==> src/rtl/uart_arb_pkg.sv <==
// Shared types and constants for the UART transmit arbiter.
package uart_arb_pkg;

  localparam int unsigned BYTE_W = 8;

  typedef enum logic [1:0] {
    IDLE  = 2'd0,
    START = 2'd1,
    WAIT  = 2'd2
  } arb_state_t;

  // (a + b) mod n, valid for a < n and b <= n.
  function automatic int unsigned wrap_add(input int unsigned a,
                                           input int unsigned b,
                                           input int unsigned n);
    int unsigned s;
    s = a + b;
    if (s >= n) s = s - n;
    return s;
  endfunction

endpackage

==> src/rtl/uart_rr_pick.sv <==
// Combinational round-robin picker: first valid requester at or above ptr, wrapping.
module uart_rr_pick
  import uart_arb_pkg::*;
#(
  parameter int unsigned N_REQ = 4
) (
  input  logic [N_REQ-1:0]         i_req_valid,
  input  logic [$clog2(N_REQ)-1:0] i_ptr,
  output logic [N_REQ-1:0]         o_grant,
  output logic [$clog2(N_REQ)-1:0] o_idx,
  output logic                     o_any
);
  localparam int unsigned ID_W = $clog2(N_REQ);

  logic [ID_W-1:0] w_cand;

  always_comb begin
    o_grant = '0;
    o_idx   = '0;
    o_any   = 1'b0;
    w_cand  = '0;
    for (int unsigned i = 0; i < N_REQ; i++) begin
      w_cand = ID_W'(wrap_add(32'(i_ptr), i, N_REQ));
      if (!o_any && i_req_valid[w_cand]) begin
        o_any           = 1'b1;
        o_idx           = w_cand;
        o_grant[w_cand] = 1'b1;
      end
    end
  end

endmodule

==> src/rtl/uart_tx_arbiter.sv <==
// Round-robin arbiter sequencing byte requesters onto one UART transmitter.
// Optional START timeout enabled by defining UART_ARB_TIMEOUT_EN.
module uart_tx_arbiter
  import uart_arb_pkg::*;
#(
  parameter int unsigned N_REQ   = 4,
  parameter int unsigned TIMEOUT = 1023
) (
  input  logic                      clk,
  input  logic                      rst,
  input  logic [N_REQ-1:0]          req_valid,
  input  logic [BYTE_W*N_REQ-1:0]   req_data,
  output logic [N_REQ-1:0]          req_ready,
  input  logic                      tx_busy,
  output logic                      tx_sent,
  output logic [BYTE_W-1:0]         tx_din,
  output logic [$clog2(N_REQ)-1:0]  grant_id,
  output logic                      active,
  output logic                      err
);
  localparam int unsigned ID_W = $clog2(N_REQ);

  // Reject illegal configurations at elaboration.
  if (N_REQ < 2 || N_REQ > 16 || TIMEOUT < 1) begin : g_bad_cfg
    $error("uart_tx_arbiter: N_REQ must be 2..16 and TIMEOUT >= 1");
  end

  arb_state_t        r_state;
  arb_state_t        w_next;
  logic [ID_W-1:0]   r_ptr;
  logic [BYTE_W-1:0] r_tx_din;
  logic [ID_W-1:0]   r_grant_id;
  logic              w_accept;
  logic [N_REQ-1:0]  w_grant;
  logic [ID_W-1:0]   w_idx;
  logic              w_any;
  logic [BYTE_W-1:0] w_sel_byte;

`ifdef UART_ARB_TIMEOUT_EN
  localparam int unsigned CNT_W = $clog2(TIMEOUT + 1);
  logic [CNT_W-1:0] r_cnt;
  logic             r_err;
  logic             w_expired;
  logic             w_timeout;

  assign w_expired = (r_cnt == CNT_W'(TIMEOUT - 1));
`endif

  uart_rr_pick #(
    .N_REQ (N_REQ)
  ) u_pick (
    .i_req_valid (req_valid),
    .i_ptr       (r_ptr),
    .o_grant     (w_grant),
    .o_idx       (w_idx),
    .o_any       (w_any)
  );

  assign w_sel_byte = req_data[int'(w_idx)*BYTE_W +: BYTE_W];

  // Accept is gated by rst so req_ready reads 0 while reset is held.
  always_comb begin
    w_next    = r_state;
    req_ready = '0;
    w_accept  = 1'b0;
`ifdef UART_ARB_TIMEOUT_EN
    w_timeout = 1'b0;
`endif
    unique case (r_state)
      IDLE: begin
        if (w_any && rst) begin
          req_ready = w_grant;
          w_accept  = 1'b1;
          w_next    = START;
        end
      end
      START: begin
        if (tx_busy) begin
          w_next = WAIT;
        end
`ifdef UART_ARB_TIMEOUT_EN
        else if (w_expired) begin
          w_next    = IDLE;
          w_timeout = 1'b1;
        end
`endif
      end
      WAIT: begin
        if (!tx_busy) w_next = IDLE;
      end
      default: w_next = IDLE;
    endcase
  end

  always_ff @(posedge clk or negedge rst) begin
    if (!rst) r_state <= IDLE;
    else      r_state <= w_next;
  end

  // Latch the granted byte and advance the round-robin pointer past the winner.
  always_ff @(posedge clk or negedge rst) begin
    if (!rst) begin
      r_ptr      <= '0;
      r_tx_din   <= '0;
      r_grant_id <= '0;
    end else if (w_accept) begin
      r_ptr      <= ID_W'(wrap_add(32'(w_idx), 1, N_REQ));
      r_tx_din   <= w_sel_byte;
      r_grant_id <= w_idx;
    end
  end

`ifdef UART_ARB_TIMEOUT_EN
  always_ff @(posedge clk or negedge rst) begin
    if (!rst) begin
      r_cnt <= '0;
      r_err <= 1'b0;
    end else begin
      r_err <= w_timeout;
      if (w_accept)                r_cnt <= '0;
      else if (r_state == START)   r_cnt <= r_cnt + CNT_W'(1);
    end
  end

  assign err = r_err;
`else
  assign err = 1'b0;
`endif

  assign tx_sent  = (r_state == START);
  assign active   = (r_state != IDLE);
  assign tx_din   = r_tx_din;
  assign grant_id = r_grant_id;

endmodule

==> config.mk <==
export PLATFORM = asap7
export DESIGN_NAME = uart_tx_arbiter
export DESIGN_NICKNAME = d
export VERILOG_FILES = /design/src/rtl/uart_arb_pkg.sv /design/src/rtl/uart_rr_pick.sv /design/src/rtl/uart_tx_arbiter.sv
export SDC_FILE = /design/constraint.sdc
export NUM_CORES = 1
export LEC_CHECK = 0
export ABC_AREA = 1
export ABC_CLOCK_PERIOD_IN_PS = 856
export BUFFER_PORTS_ARGS = -buffer_cell BUFx2_ASAP7_75t_R
export CORE_MARGIN = 3
export CORE_UTILIZATION = 58
export CORNER = TC
export CTS_BUF_LIST = BUFx8_ASAP7_75t_R BUFx16f_ASAP7_75t_R
export CTS_CLUSTER_DIAMETER = 5
export DETAILED_ROUTE_END_ITERATION = 6
export PLACE_DENSITY = 0.89
export SETUP_SLACK_MARGIN = 20.0
export SLEW_MARGIN = 20
export SYNTH_ARGS = -nofsm -noshare
export SYNTH_HDL_FRONTEND = slang
export SYNTH_HIERARCHICAL = 1
export SYNTH_MINIMUM_KEEP_SIZE = 0
export SYNTH_SLANG_ARGS = --single-unit
==> constraint.sdc <==
# times in ps, capacitances in fF
create_clock -name clk -period 856 [get_ports clk]
set_input_delay 85.6 -clock clk [delete_from_list [all_inputs] [get_ports clk]]
set_output_delay 85.6 -clock clk [all_outputs]
set_load 1 [all_outputs]
; ---- After elaboration in Yosys (flattened, before gate mapping)
; Index checks and enable logic that the tools add are counted.
[op_classes]
n_mul = 0
mux = 41
n_eq_ne = 5
reduce_logical = 14
n_bitwise = 3
div_mod_pow = 0
n_addsub = 9
n_shift = 1
order_cmp = 13
[op_table]
columns = operator, count
row1 = $shiftx 32x6->8, 1
row2 = $mux 2, 12
row3 = $mux 4, 6
row4 = $mux 1, 14
row5 = $ge 3x3->1 const B, 4
row6 = $lt 2x3->1 const B, 4
row7 = $or 4x4->4, 3
row8 = $sub 2x1->2 const B, 5
row9 = $bmux 1 s2, 4
row10 = $demux 1 s2, 4
row11 = $ge 2x1->1 const B, 4
row12 = $logic_and 1x1->1, 8
row13 = $add 2x1->3 const B, 2
row14 = $add 2x2->3 const B, 2
row15 = $ne 2x2->1 const B, 3
row16 = $pmux 2 s3, 1
row17 = $ge 2x3->1 const B, 1
row18 = $logic_not 1->1, 3
row19 = $reduce_and 3->1, 1
row20 = $eq 2x1->1 const B, 1
row21 = $eq 2x2->1 const B, 1
row22 = $logic_not 2->1, 1
row23 = $reduce_bool 2->1, 1
[word_totals]
input_bits = 39
latch_bits = 0
mem_count = 0
rom_bits = 0
elab_cells = 90
regBits = 14
output_inout_bits = 17
ram_bits = 0

; ---- Depth between registers and ports, before layout
; Gate-level depths: netlist of the first run.
[depth]
word_depth = 17
mapped_depth = 16

; ---- Modules after synthesis
; Netlist of the first run, hierarchy kept.
[modules_own_cells]
columns = mod, instances, area_each_um2, cells_per_inst
row1 = uart_tx_arbiter, 1, 16.432, 134
row2 = uart_rr_pick, 1, 8.573, 77

; ---- Least setup slack after synthesis of the first run
; OpenSTA, ideal clock, no wires.
[synth_path]
path_kind = reg2out
from = reg r_ptr[0]
to = out req_ready[0]
slack_ps = 460.7
stages_incl_launch_ff = 11
path_buffers = 1
arrival_time_ps = 309.7
required_time_ps = 770.4
cell_sequence = DFFASRHQNx1 INVx1 BUFx12f XNOR2x1 OAI21x1 AOI21x1 NAND2x2 NAND2x1 NAND2x2 INVx6 AND3x1
[synth_via]
elab_chain_len = 17
[synth_lines]
columns = item, line
row1 = from (decl), uart_tx_arbiter.sv:30  ; logic [ID_W-1:0] r_ptr;
row2 = from (signal assigned), uart_tx_arbiter.sv:107  ; r_ptr <= ID_W'(wrap_add(32'(w_idx), 1, N_REQ));
row3 = branches (longest 13 deep; another with $add 2x1->3), -
row4 = $mux 1 *, uart_rr_pick.sv:24  ; if (!o_any && i_req_valid[w_cand]) begin
row5 = named net w_any, uart_tx_arbiter.sv:36  ; logic w_any;
row6 = $logic_and 1x1->1 *, uart_tx_arbiter.sv:71  ; if (w_any && rst) begin
row7 = $mux 4 *, uart_tx_arbiter.sv:71
row8 = $mux 4 *, uart_tx_arbiter.sv:69  ; unique case (r_state)
row9 = to (decl), uart_tx_arbiter.sv:13  ; output logic [N_REQ-1:0] req_ready,
; Mark *: on every way through the listed nets, which the timed path passes. The select of a mux whose other input is x is not followed.

; ---- Worst setup path in the final report of the first run
[layout_path]
from = reg r_ptr[0]
to = out req_ready[3]
; The elaborated chain is that of the path after synthesis.

==> PnR_summary.wiki, run 1 <==
{| class="wikitable"
! Metric !! Value
|-
| Outcome || finished clean
|-
| Count of antenna diodes in the layout || 0
|-
| Cell count of the worst reg-to-reg path || 11
|-
| End of the critical path || req_ready[3]
|-
| Critical path data required time || 770 ps
|-
| Worst-path cell with the longest stage delay || INVx1_ASAP7_75t_R
|-
| Number of vias in the routed layout || 1920
|-
| Launch point of the worst reg-to-reg path || r_ptr[0]$_DFFE_PN0P_
|-
| Fmax || 1.78 GHz
|-
| IO Pins || 56
|-
| Post-DP HPWL || 499 um
|-
| Count of unique library cells instantiated by Yosys || 26
|-
| Skew final || 1.57 ps
|-
| Overall global routing resource usage || 4.40%
|-
| Maximum level of the CTS H-tree || 1
|-
| CTS Hold Buffers Added || 0
|-
| Hold Crit Class || in2async
|-
| Register-to-register path setup slack || 308 ps
|-
| Crit-path max cell delay || 89 ps
|-
| Syn Inst Count || 211
|-
| Synthesized area per cell || 0.119 um^2
|-
| Number of buffer cells added on primary ports || between 50 and 60
|-
| Final clock period utilization by the worst path || 65.6%
|-
| Horizontal die dimension || 12.6 um
|-
| Worst-Skew Late Latency || approximately 43 ps
|-
| Commonest non-fill, non-tap cells in the layout || BUFx2_ASAP7_75t_R (54), NOR2x1_ASAP7_75t_R (37), NAND2x1_ASAP7_75t_R (30), INVx1_ASAP7_75t_R (21), OAI21x1_ASAP7_75t_R (20)
|-
| Final TNS setup || 0 ps
|-
| DIE AREA || 158 um^2
|-
| Critical Setup Path Class || reg2out
|-
| Core area || approximately 40 um^2
|-
| Synth Register Bits || 14
|-
| Total area of multi-input combinational cells || 16.5 um^2
|-
| Number of global-route vias before repair || around 1800
|-
| Number of hold violations in the final report || 0
|-
| Kind of start point of the critical path || flop
|-
| Minimum clock period || 561 ps
|-
| Layout filler cell count || ~240
|-
| Number of pins with negative max-slew slack in the final report || 0
|-
| Area overhead of the layout relative to synthesis || 18.9%
|-
| Number of synthesis warnings || 33
|-
| Worst endpoint data arrival time || ~480 ps
|-
| Sum of routed wire length over all layers || roughly 580 um
|-
| Setup fix buffers added after clock tree synthesis || 0
|-
| Initial standard-cell utilization of the core || 61.6%
|-
| Vert. Die Dim || 12.6 um
|-
| Number of search-and-repair iterations in the first detailed-routing pass || 3
|-
| Clock tree from TritonCTS || built
|-
| Buffer type at the clock tree root || BUFx8_ASAP7_75t_R
|-
| RePlAce Congestion || 0.487
|-
| Number of buffers created by CTS || 3
|-
| Number of nets in the layout || slightly above 300
|-
| TritonCTS Sinks || 14
|-
| CTS resizes || 0
|-
| Most common cell after layout, fill and taps aside || BUFx2_ASAP7_75t_R
|-
| Total standard cell area after synthesis || 25.0 um^2
|-
| Share of cells above drive strength 1 || 30.7%
|-
| DRC errors left || 0
|-
| Worst slew pin tran || approximately 230 ps
|-
| Max Buffers Root-to-Sink || 2
|-
| Category of the worst setup path capture point || output pin
|-
| Residual overflow from global routing || 0
|-
| Count of standard-cell rows || 23
|-
| Setup crit start || r_ptr[0]$_DFFE_PN0P_
|-
| Setup violators final || 0
|-
| Reported max-cap violation count || 0
|-
| Maximum fanout along the worst path || 18
|-
| Max-Slew Margin vs Limit || 27.3%
|-
| Sequential cell area fraction in the yosys report || 21.2%
|-
| DRT iter0 DRCs || between 70 and 80
|-
| Vias per inst || 6.08
|-
| Clock-pin transition on the worst setup and hold timing paths || about 13 ps
|-
| RSZ-0062 raised after global routing || no
|-
| Wire per inst || 1.83 um
|-
| Critical Path, Cell by Cell || INVx1, INVx4, NAND2x1, NAND2x1, NAND2x1, AOI21x1, NAND2x2, NAND2x1, NAND2x2, INVx6, AND3x1, BUFx2
|-
| Most used cell, CP || NAND2x1_ASAP7_75t_R
|-
| Final ANT Viol Nets || 0
|-
| Area taken by flip-flops and latches || 5.31 um^2
|-
| Pin count of the biggest net entering global routing || 20
|-
| First-pass GRT wire length || approximately 910 um
|-
| Reg-to-reg critical path endpoint || tx_din[2]$_DFFE_PN0P_
|}
[registers in the layout, summed over array words and instances (netlist names)]
register and cells:
tx_din 8, grant_id 2, r_ptr 2, r_state 2
[routing by layer]
metal / GRT usage [%] / routed length [um]
M7: 0 / 0
M2: 7.23 / 169
M6: 0 / 0
M3: 7.70 / 240
M4: 3.38 / 88
M5: 3.66 / 79
[per-stage QoR]
| step | hold slack [ps] | cells | area, um^2 | util [%] | setup slack, ps |
|---|---|---|---|---|---|
| 3_5_place_dp | 69.1 | 313 | 29.2 | 72.0 | 312 |
| 4_1_cts | 50.1 | 316 | 29.7 | 73.3 | 298 |
| 2_1_floorplan | 64.4 | 224 | 25.6 | - | 461 |
| 6_report | 49.3 | 316 | 29.7 | 73.3 | 295 |
| 3_3_place_gp | 68.3 | 313 | 29.2 | 72.0 | 323 |
| 5_1_grt | 50.0 | 316 | 29.7 | 73.3 | 276 |
[kinds of logic after synthesis]
| family | count (synthesis) | share of synthesized area, % |
|---|---|---|
| compound gates | 58 | 25.0 |
| other cells | 2 | 0.350 |
| xor+xnor | 3 | 2.04 |
| simple gates | 96 | 38.9 |
| buf+inv | 38 | 12.5 |
| flops | 14 | 21.2 |
[layout make-up]
cell class              count  share of cell area, %
clock buffers               3                   1.76
inverters                  27                   5.05
multi-input cells         157                   55.4
flip-flops and latches     14                   17.8
well taps                  46                   4.51
tie cells                  15                   2.21
repair buffers             54                   13.2
[Yosys cell counts]
cell / number / area, um^2
XNOR2x1_ASAP7_75t_R: 1 / 0.175
NOR2x1_ASAP7_75t_R: 37 / 3.24
DFFASRHQNx1_ASAP7_75t_R: 14 / 5.31
INVx8_ASAP7_75t_R: 1 / 0.146
BUFx2_ASAP7_75t_R: 2 / 0.146
AND2x2_ASAP7_75t_R: 5 / 0.437
NOR3x1_ASAP7_75t_R: 1 / 0.160
AOI21x1_ASAP7_75t_R: 15 / 1.75
XNOR2x2_ASAP7_75t_R: 1 / 0.160
NAND3x1_ASAP7_75t_R: 14 / 2.25
AND3x1_ASAP7_75t_R: 5 / 0.437
OA21x2_ASAP7_75t_R: 10 / 1.02
INVx2_ASAP7_75t_R: 2 / 0.117
BUFx6f_ASAP7_75t_R: 3 / 0.437
INVx4_ASAP7_75t_R: 1 / 0.0875
INVx6_ASAP7_75t_R: 2 / 0.233
INVx1_ASAP7_75t_R: 21 / 0.919
TIEHIx1_ASAP7_75t_R: 1 / 0.0437
BUFx3_ASAP7_75t_R: 3 / 0.262
NAND2x2_ASAP7_75t_R: 4 / 0.583
AO21x1_ASAP7_75t_R: 13 / 1.14
XOR2x1_ASAP7_75t_R: 1 / 0.175
OAI21x1_ASAP7_75t_R: 20 / 2.33
TIELOx1_ASAP7_75t_R: 1 / 0.0437
NAND2x1_ASAP7_75t_R: 30 / 2.62
BUFx12f_ASAP7_75t_R: 3 / 0.787
[worst max-delay path, delay by kind of cell (launching register included)]
family / cells / cell delay (ps)
simple gates: 7 / 162
compound gates: 1 / 35
flops: 1 / 60
buf+inv: 4 / 168
[worst min path at each step]
stage	cells past startpoint	slack, ps	endpoint	start
after detailed placement	2	69	grant_id[1]$_DFFE_PN0P_	grant_id[1]$_DFFE_PN0P_
after CTS	1	50	tx_din[0]$_DFFE_PN0P_	rst
after global placement	2	68	r_ptr[0]$_DFFE_PN0P_	r_ptr[0]$_DFFE_PN0P_
after floorplan	0	64	grant_id[0]$_DFFE_PN0P_	rst
final	1	49	r_state[0]$_DFFE_PN0P_	rst
after global routing	1	50	r_state[0]$_DFFE_PN0P_	rst
Power of run 1 is not shown: default switching activity piles up to over one toggle a cycle in this logic, so the estimate is an artifact.
==> run 2, diff against run 1 <==
ABC_CLOCK_PERIOD_IN_PS = 550   (was 856)
CORE_UTILIZATION = 54   (was 58)
PLACE_DENSITY = 0.84   (was 0.89)
clock period = 550 ps   (was 856 ps; I/O delays follow)
==> run 2 against run 1 <==
Effect of this change: flip-flop and latch count is the same; clock skew shrank 0.24 ps; register-to-register slack lost 210 ps; first-iteration DRC count shrank 51%; critical path depth shrank 1; wire length shrank 2.1%; worst setup slack lost 220 ps; non-clock buffer count grew 2.
==> PnR_summary.wiki, run 2 (synthesis results as in run 1) <==
{| class="wikitable"
! Metric !! Value
|-
| DRC errors left || 0 (unchanged)
|-
| Setup fix buffers added after clock tree synthesis || 0 (unchanged)
|-
| GRT M3 Usage || 7.12% (was 7.70%)
|-
| Reg-to-reg critical path endpoint || tx_din[5]$_DFFE_PN0P_ (was tx_din[2]$_DFFE_PN0P_)
|-
| Clock-pin transition on the worst setup and hold timing paths || 12 ps (was 13 ps)
|-
| Initial standard-cell utilization of the core || 57.2% (was 61.6%)
|-
| Vert. Die Dim || 12.8 um (was 12.6 um)
|-
| Max-Slew Margin vs Limit || 41.4% (was 27.3%)
|-
| First-pass GRT wire length || 868 um (was 911 um)
|-
| Flip-flop count of the largest register, all copies and words added || 8 (unchanged)
|-
| Outcome || finished clean (unchanged)
|-
| M4 routing resource usage after global routing || 3.07% (was 3.38%)
|-
| Number of nets in the layout || 313 (was 311)
|-
| Minimum clock period || 477 ps
|-
| Final ANT Viol Nets || 0 (unchanged)
|-
| Final TNS setup || 0 ps (unchanged)
|-
| M3 wire length || 239 um (was 240 um)
|-
| Pin count of the biggest net entering global routing || 20 (unchanged)
|-
| Count of antenna diodes in the layout || 0 (unchanged)
|-
| Horizontal die dimension || 12.8 um (was 12.6 um)
|-
| Reported max-cap violation count || 0 (unchanged)
|-
| CTS Hold Buffers Added || 0 (unchanged)
|-
| DRT iter0 DRCs || 35 (was 72)
|-
| Commonest non-fill, non-tap cells in the layout || BUFx2_ASAP7_75t_R (54), NOR2x1_ASAP7_75t_R (37), NAND2x1_ASAP7_75t_R (30), INVx1_ASAP7_75t_R (21), OAI21x1_ASAP7_75t_R (20) (unchanged)
|-
| Number of pins with negative max-slew slack in the final report || 0 (unchanged)
|-
| Worst slew pin tran || 188 ps (was 233 ps)
|-
| Total routed wire length on the M2 layer || 181 um (was 169 um)
|-
| Core area || 43.7 um^2 (was 40.6 um^2)
|-
| Skew final || 1.32 ps (was 1.57 ps)
|-
| Number of global-route vias before repair || 1809 (was 1818)
|-
| Clock tree from TritonCTS || built (unchanged)
|-
| End of the critical path || req_ready[0] (was req_ready[3])
|-
| Register-to-register path setup slack || 96 ps (was 308 ps)
|-
| Most common cell after layout, fill and taps aside || BUFx2_ASAP7_75t_R (unchanged)
|-
| Maximum level of the CTS H-tree || 1 (unchanged)
|-
| Fmax || 2.10 GHz
|-
| Worst-Skew Late Latency || 43 ps (about the same)
|-
| Residual overflow from global routing || 0 (unchanged)
|-
| Setup violators final || 0 (unchanged)
|-
| Category of the worst setup path capture point || output pin (unchanged)
|-
| Post-DP HPWL || 490 um (was 499 um)
|-
| Launch point of the worst reg-to-reg path || r_ptr[0]$_DFFE_PN0P_ (unchanged)
|-
| Overall global routing resource usage || 4.10% (was 4.40%)
|-
| Worst endpoint data arrival time || 422 ps (was 476 ps)
|-
| CTS resizes || 0 (unchanged)
|-
| Kind of start point of the critical path || flop (unchanged)
|-
| Count of standard-cell rows || 24 (was 23)
|-
| RSZ-0062 raised after global routing || no (unchanged)
|-
| Cell count of the worst reg-to-reg path || 12 (was 11)
|-
| Hold Crit Class || in2async (unchanged)
|-
| Buffer type at the clock tree root || BUFx8_ASAP7_75t_R (unchanged)
|-
| Number of hold violations in the final report || 0 (unchanged)
|-
| Sum of routed wire length over all layers || 565 um (was 577 um)
|-
| Detail Route M4 WL || 82 um (was 88 um)
|-
| Critical Setup Path Class || reg2out (unchanged)
|-
| Maximum fanout along the worst path || 18 (unchanged)
|-
| Max Buffers Root-to-Sink || 2 (unchanged)
|-
| IO Pins || 56 (unchanged)
|-
| DIE AREA || 164 um^2 (was 158 um^2)
|-
| Vias per inst || 5.73 (was 6.08)
|-
| Share of cells above drive strength 1 || 31.3% (was 30.7%)
|-
| Highest-utilization routing layer at the global route stage || M2 (was M3)
|-
| Number of search-and-repair iterations in the first detailed-routing pass || 4 (was 3)
|-
| Critical path data required time || 495 ps (was 770 ps)
|-
| Number of vias in the routed layout || 1833 (was 1920)
|-
| TritonCTS Sinks || 14 (unchanged)
|-
| Setup crit start || r_ptr[0]$_DFFE_PN0P_ (unchanged)
|-
| Wire per inst || 1.77 um (was 1.83 um)
|-
| Number of buffer cells added on primary ports || 54 (unchanged)
|-
| Area overhead of the layout relative to synthesis || 20.1% (was 18.9%)
|-
| Number of buffers created by CTS || 3 (unchanged)
|-
| Grt M2 use || 7.29% (was 7.23%)
|-
| RePlAce Congestion || 0.490 (was 0.487)
|-
| Final clock period utilization by the worst path || 86.7%
|}
run 2: worst min-delay path by stage:
stage	depth (start not counted)	endpoint	start	slack [ps]
final	1	tx_din[1]$_DFFE_PN0P_	rst	19
after global routing	1	tx_din[1]$_DFFE_PN0P_	rst	20
after CTS	1	tx_din[1]$_DFFE_PN0P_	rst	19
after detailed placement	1	tx_din[1]$_DFFE_PN0P_	rst	65
after global placement	1	tx_din[1]$_DFFE_PN0P_	rst	66
after floorplan	0	grant_id[0]$_DFFE_PN0P_	rst	34
run 2: layout make-up:
cell class | instances | area, um^2
Inverter | 27 | 1.50
Clock buffer | 3 | 0.525
Tie cell | 15 | 0.656
Tap cell | 48 | 1.40
Multi-Input combinational cell | 157 | 16.5
Sequential cell | 14 | 5.31
Timing Repair Buffer | 56 | 4.17
Fill cell | 252 | 13.7
run 2: metrics by stage:
step	hold WS, ps	std cells	cell area [um^2]	setup slack [ps]	utilization, %
global route	19.9	320	30.0	54.6	68.7
floorplan	33.8	224	25.6	169	-
detailed placement	65.2	317	29.5	94.7	67.5
CTS	19.4	320	30.0	75.4	68.7
finish	19.2	320	30.0	73.2	68.7
global placement	65.9	317	29.5	103	67.5
run 2: metal layers:
layer,vias to the layer above,share of wire [%]
M7,-,0
M6,0,0
M5,2,11
M4,36,15
M3,100,42
M2,920,32
M1,775,-
run 2: worst max-delay path, cell delays in order (launching register included):
cell and delay, ps:
DFFASRHQNx1_ASAP7_75t_R 60, INVx1_ASAP7_75t_R 13, BUFx3_ASAP7_75t_R 43, XNOR2x1_ASAP7_75t_R 38
OAI21x1_ASAP7_75t_R 28, AOI21x1_ASAP7_75t_R 53, NAND2x2_ASAP7_75t_R 20, NAND2x1_ASAP7_75t_R 21
NAND2x2_ASAP7_75t_R 27, INVx6_ASAP7_75t_R 21, AND3x1_ASAP7_75t_R 28, BUFx2_ASAP7_75t_R 20
Power of run 2 is left out for the same reason.
==> run 3, diff against run 2 <==
--- a/config.mk
+++ b/config.mk
@@ -16,3 +16,4 @@
 export DETAILED_ROUTE_END_ITERATION = 6
-export PLACE_DENSITY = 0.84
+export HOLD_SLACK_MARGIN = 6.0
+export PLACE_DENSITY = 0.83
 export SETUP_SLACK_MARGIN = 20.0
==> constraint.sdc (replaced) <==
# times in ps, capacitances in fF
create_clock -name clk -period 550 [get_ports clk]
set_input_delay 0 -clock clk [delete_from_list [all_inputs] [get_ports clk]]
set_output_delay 0 -clock clk [all_outputs]
set_load 1 [all_outputs]
==> run 3 against run 2 <==
Effect of this change: cell count is 9.4% higher; wire length up 8.7%; core utilization up 5.0 points; cell area increased by 7.3%; sequential share of layout area shrank 1.2 points; via count rose by 11%; critical path type is now reg2reg.
==> PnR_summary.wiki, run 3 (synthesis results as in run 1) <==
{| class="wikitable"
! Metric !! Value
|-
| Initial standard-cell utilization of the core || 57.2% (unchanged)
|-
| DIE AREA || 164 um^2 (unchanged)
|-
| Critical Setup Path Class || reg2reg (was reg2out)
|-
| Finished Core Util || 73.7% (was 68.7%)
|-
| Horizontal die dimension || 12.8 um (unchanged)
|-
| CTS resizes || 0 (unchanged)
|-
| Fmax || 2.05 GHz (was 2.10 GHz)
|-
| Most common cell after layout, fill and taps aside || BUFx2_ASAP7_75t_R (unchanged)
|-
| Critical Path, Cell by Cell || INVx1, BUFx3, XNOR2x1, OAI21x1, AOI21x1, NAND2x1, NAND3x1, BUFx6f, NAND2x1, AO21x1, BUFx2, AOI21x1, BUFx2 (was INVx1, BUFx3, XNOR2x1, OAI21x1, AOI21x1, NAND2x2, NAND2x1, NAND2x2, INVx6, AND3x1, BUFx2)
|-
| Maximum level of the CTS H-tree || 1 (unchanged)
|-
| Max-Slew Margin vs Limit || 41.2% (was 41.4%)
|-
| Total cell area at the placement stage || 29.5 um^2 (unchanged)
|-
| Buffer type at the clock tree root || BUFx8_ASAP7_75t_R (unchanged)
|-
| Maximum fanout along the worst path || 18 (unchanged)
|-
| Vias per inst || 5.82 (was 5.73)
|-
| Kind of start point of the critical path || flop (unchanged)
|-
| Category of the worst setup path capture point || flop (was output pin)
|-
| Setup violators final || 0 (unchanged)
|-
| Worst endpoint data arrival time || 513 ps (was 422 ps)
|-
| RSZ-0062 raised after global routing || no (unchanged)
|-
| Number of buffers created by CTS || 3 (unchanged)
|-
| IO Pins || 56 (unchanged)
|-
| Max Buffers Root-to-Sink || 2 (unchanged)
|-
| Count of antenna diodes in the layout || 0 (unchanged)
|-
| Wire per inst || 1.75 um (was 1.77 um)
|-
| Count of standard-cell rows || 24 (unchanged)
|-
| DRC errors left || 0 (unchanged)
|-
| Worst path depth || 13 (was 11)
|-
| First-pass GRT wire length || 972 um (was 868 um)
|-
| Pin count of the biggest net entering global routing || 20 (unchanged)
|-
| Skew final || 1.28 ps (was 1.32 ps)
|-
| Number of buffer and inverter stages on the critical path || 5 (was 4)
|-
| Vert. Die Dim || 12.8 um (unchanged)
|-
| Flip-flop count of the largest register, all copies and words added || 8 (unchanged)
|-
| Commonest non-fill, non-tap cells in the layout || BUFx2_ASAP7_75t_R (84), NOR2x1_ASAP7_75t_R (37), NAND2x1_ASAP7_75t_R (30), INVx1_ASAP7_75t_R (21), OAI21x1_ASAP7_75t_R (20) (was BUFx2_ASAP7_75t_R (54), NOR2x1_ASAP7_75t_R (37), NAND2x1_ASAP7_75t_R (30), INVx1_ASAP7_75t_R (21), OAI21x1_ASAP7_75t_R (20))
|-
| Number of hold violations in the final report || 0 (unchanged)
|-
| Worst slew pin tran || 188 ps (about the same)
|-
| RePlAce Congestion || 0.505 (was 0.490)
|-
| Critical path data required time || 576 ps (was 495 ps)
|-
| Clock-pin transition on the worst setup and hold timing paths || 12 ps (about the same)
|-
| Cell count of the worst reg-to-reg path || 13 (was 12)
|-
| Minimum clock period || 487 ps (was 477 ps)
|-
| Area overhead of the layout relative to synthesis || 28.9% (was 20.1%)
|-
| Number of nets in the layout || 343 (was 313)
|-
| Post-DP HPWL || 484 um (was 490 um)
|-
| Core area || 43.7 um^2 (unchanged)
|-
| Overall global routing resource usage || 4.59% (was 4.10%)
|-
| Number of global-route vias before repair || 2008 (was 1809)
|-
| TritonCTS Sinks || 14 (unchanged)
|-
| Clock tree from TritonCTS || built (unchanged)
|-
| Share of cells above drive strength 1 || 38.1% (was 31.3%)
|-
| Worst-Skew Late Latency || 43 ps (about the same)
|-
| Post-route cell area || 32.2 um^2 (was 30.0 um^2)
|-
| Residual overflow from global routing || 0 (unchanged)
|-
| Final ANT Viol Nets || 0 (unchanged)
|-
| Number of buffer cells added on primary ports || 54 (unchanged)
|-
| Hold Crit Class || in2reg (was in2async)
|-
| Worst-path cell with the longest stage delay || NAND3x1_ASAP7_75t_R (was DFFASRHQNx1_ASAP7_75t_R)
|-
| Final clock period utilization by the worst path || 88.5% (was 86.7%)
|-
| Number of pins with negative max-slew slack in the final report || 0 (unchanged)
|-
| Fin Hold WS || 12.4 ps (was 19.2 ps)
|-
| CP delay by family, top || buffers and inverters (was simple AND/OR/NAND/NOR gates)
|-
| Cell depth of the worst hold path || 4
|-
| Number of search-and-repair iterations in the first detailed-routing pass || 4 (unchanged)
|-
| Reported max-cap violation count || 0 (unchanged)
|-
| Sum of routed wire length over all layers || 614 um (was 565 um)
|-
| Number of vias in the routed layout || 2036 (was 1833)
|-
| Outcome || finished clean (unchanged)
|-
| Crit-path max cell delay || 74 ps (was 60 ps)
|-
| DRT iter0 DRCs || 23 (was 35)
|-
| Final TNS setup || 0 ps (unchanged)
|}
## run 3: cell types whose count changed in the layout (fill, tap and decap cells not counted)
cell and change:
BUFx2_ASAP7_75t_R +30
## run 3: final timing paths
kind	from	endpoint	slack, ps
min	tx_busy	r_state[1]$_DFFE_PN0P_	12
min reg2reg	r_ptr[0]$_DFFE_PN0P_	r_ptr[0]$_DFFE_PN0P_	69
max in group asynchronous	rst	tx_din[2]$_DFFE_PN0P_	513
min in group asynchronous	rst	tx_din[1]$_DFFE_PN0P_	16
max reg2reg	r_ptr[0]$_DFFE_PN0P_	tx_din[0]$_DFFE_PN0P_	63
max	r_ptr[0]$_DFFE_PN0P_	tx_din[0]$_DFFE_PN0P_	63
## run 3: final cells by class
cell class | instances | area (um^2)
Sequential cell | 14 | 5.31
Tap cell | 48 | 1.40
Clock buffer | 3 | 0.525
Inverter | 27 | 1.50
Multi-Input combinational cell | 157 | 16.5
Fill cell | 228 | 11.5
Tie cell | 15 | 0.656
Timing Repair Buffer | 86 | 6.36
## run 3: worst register-to-register path, stage delays in order (launching register included)
cell and delay, ps:
DFFASRHQNx1_ASAP7_75t_R 60, INVx1_ASAP7_75t_R 13, BUFx3_ASAP7_75t_R 42, XNOR2x1_ASAP7_75t_R 41, OAI21x1_ASAP7_75t_R 29, AOI21x1_ASAP7_75t_R 54
NAND2x1_ASAP7_75t_R 21, NAND3x1_ASAP7_75t_R 74, BUFx6f_ASAP7_75t_R 48, NAND2x1_ASAP7_75t_R 14, AO21x1_ASAP7_75t_R 23, BUFx2_ASAP7_75t_R 22
AOI21x1_ASAP7_75t_R 10, BUFx2_ASAP7_75t_R 19
## run 3: per-stage QoR
stage | worst slack, ps | std cells
2_1_floorplan | 169 | 224
3_3_place_gp | 94.7 | 317
3_5_place_dp | 86.3 | 317
4_1_cts | 70.9 | 350
5_1_grt | 41.7 | 350
6_report | 63.4 | 350
## run 3: what timing repair did
item / in CTS / in global routing
endpoints found under the hold margin: 24 / 0
setup buffers: 0 / 0
setup endpoints to repair: 0 / 0
hold buffers: 30 / 0
## run 3: layer usage
layer	wire length, um	GRT usage (%)	up-vias
M1	-	-	835
M2	177	7.88	1043
M3	279	8.73	116
M4	88	2.83	42
M5	69	3.19	0
M6	0	0	0
M7	0	0	-
Power of run 3 is left out for the same reason.
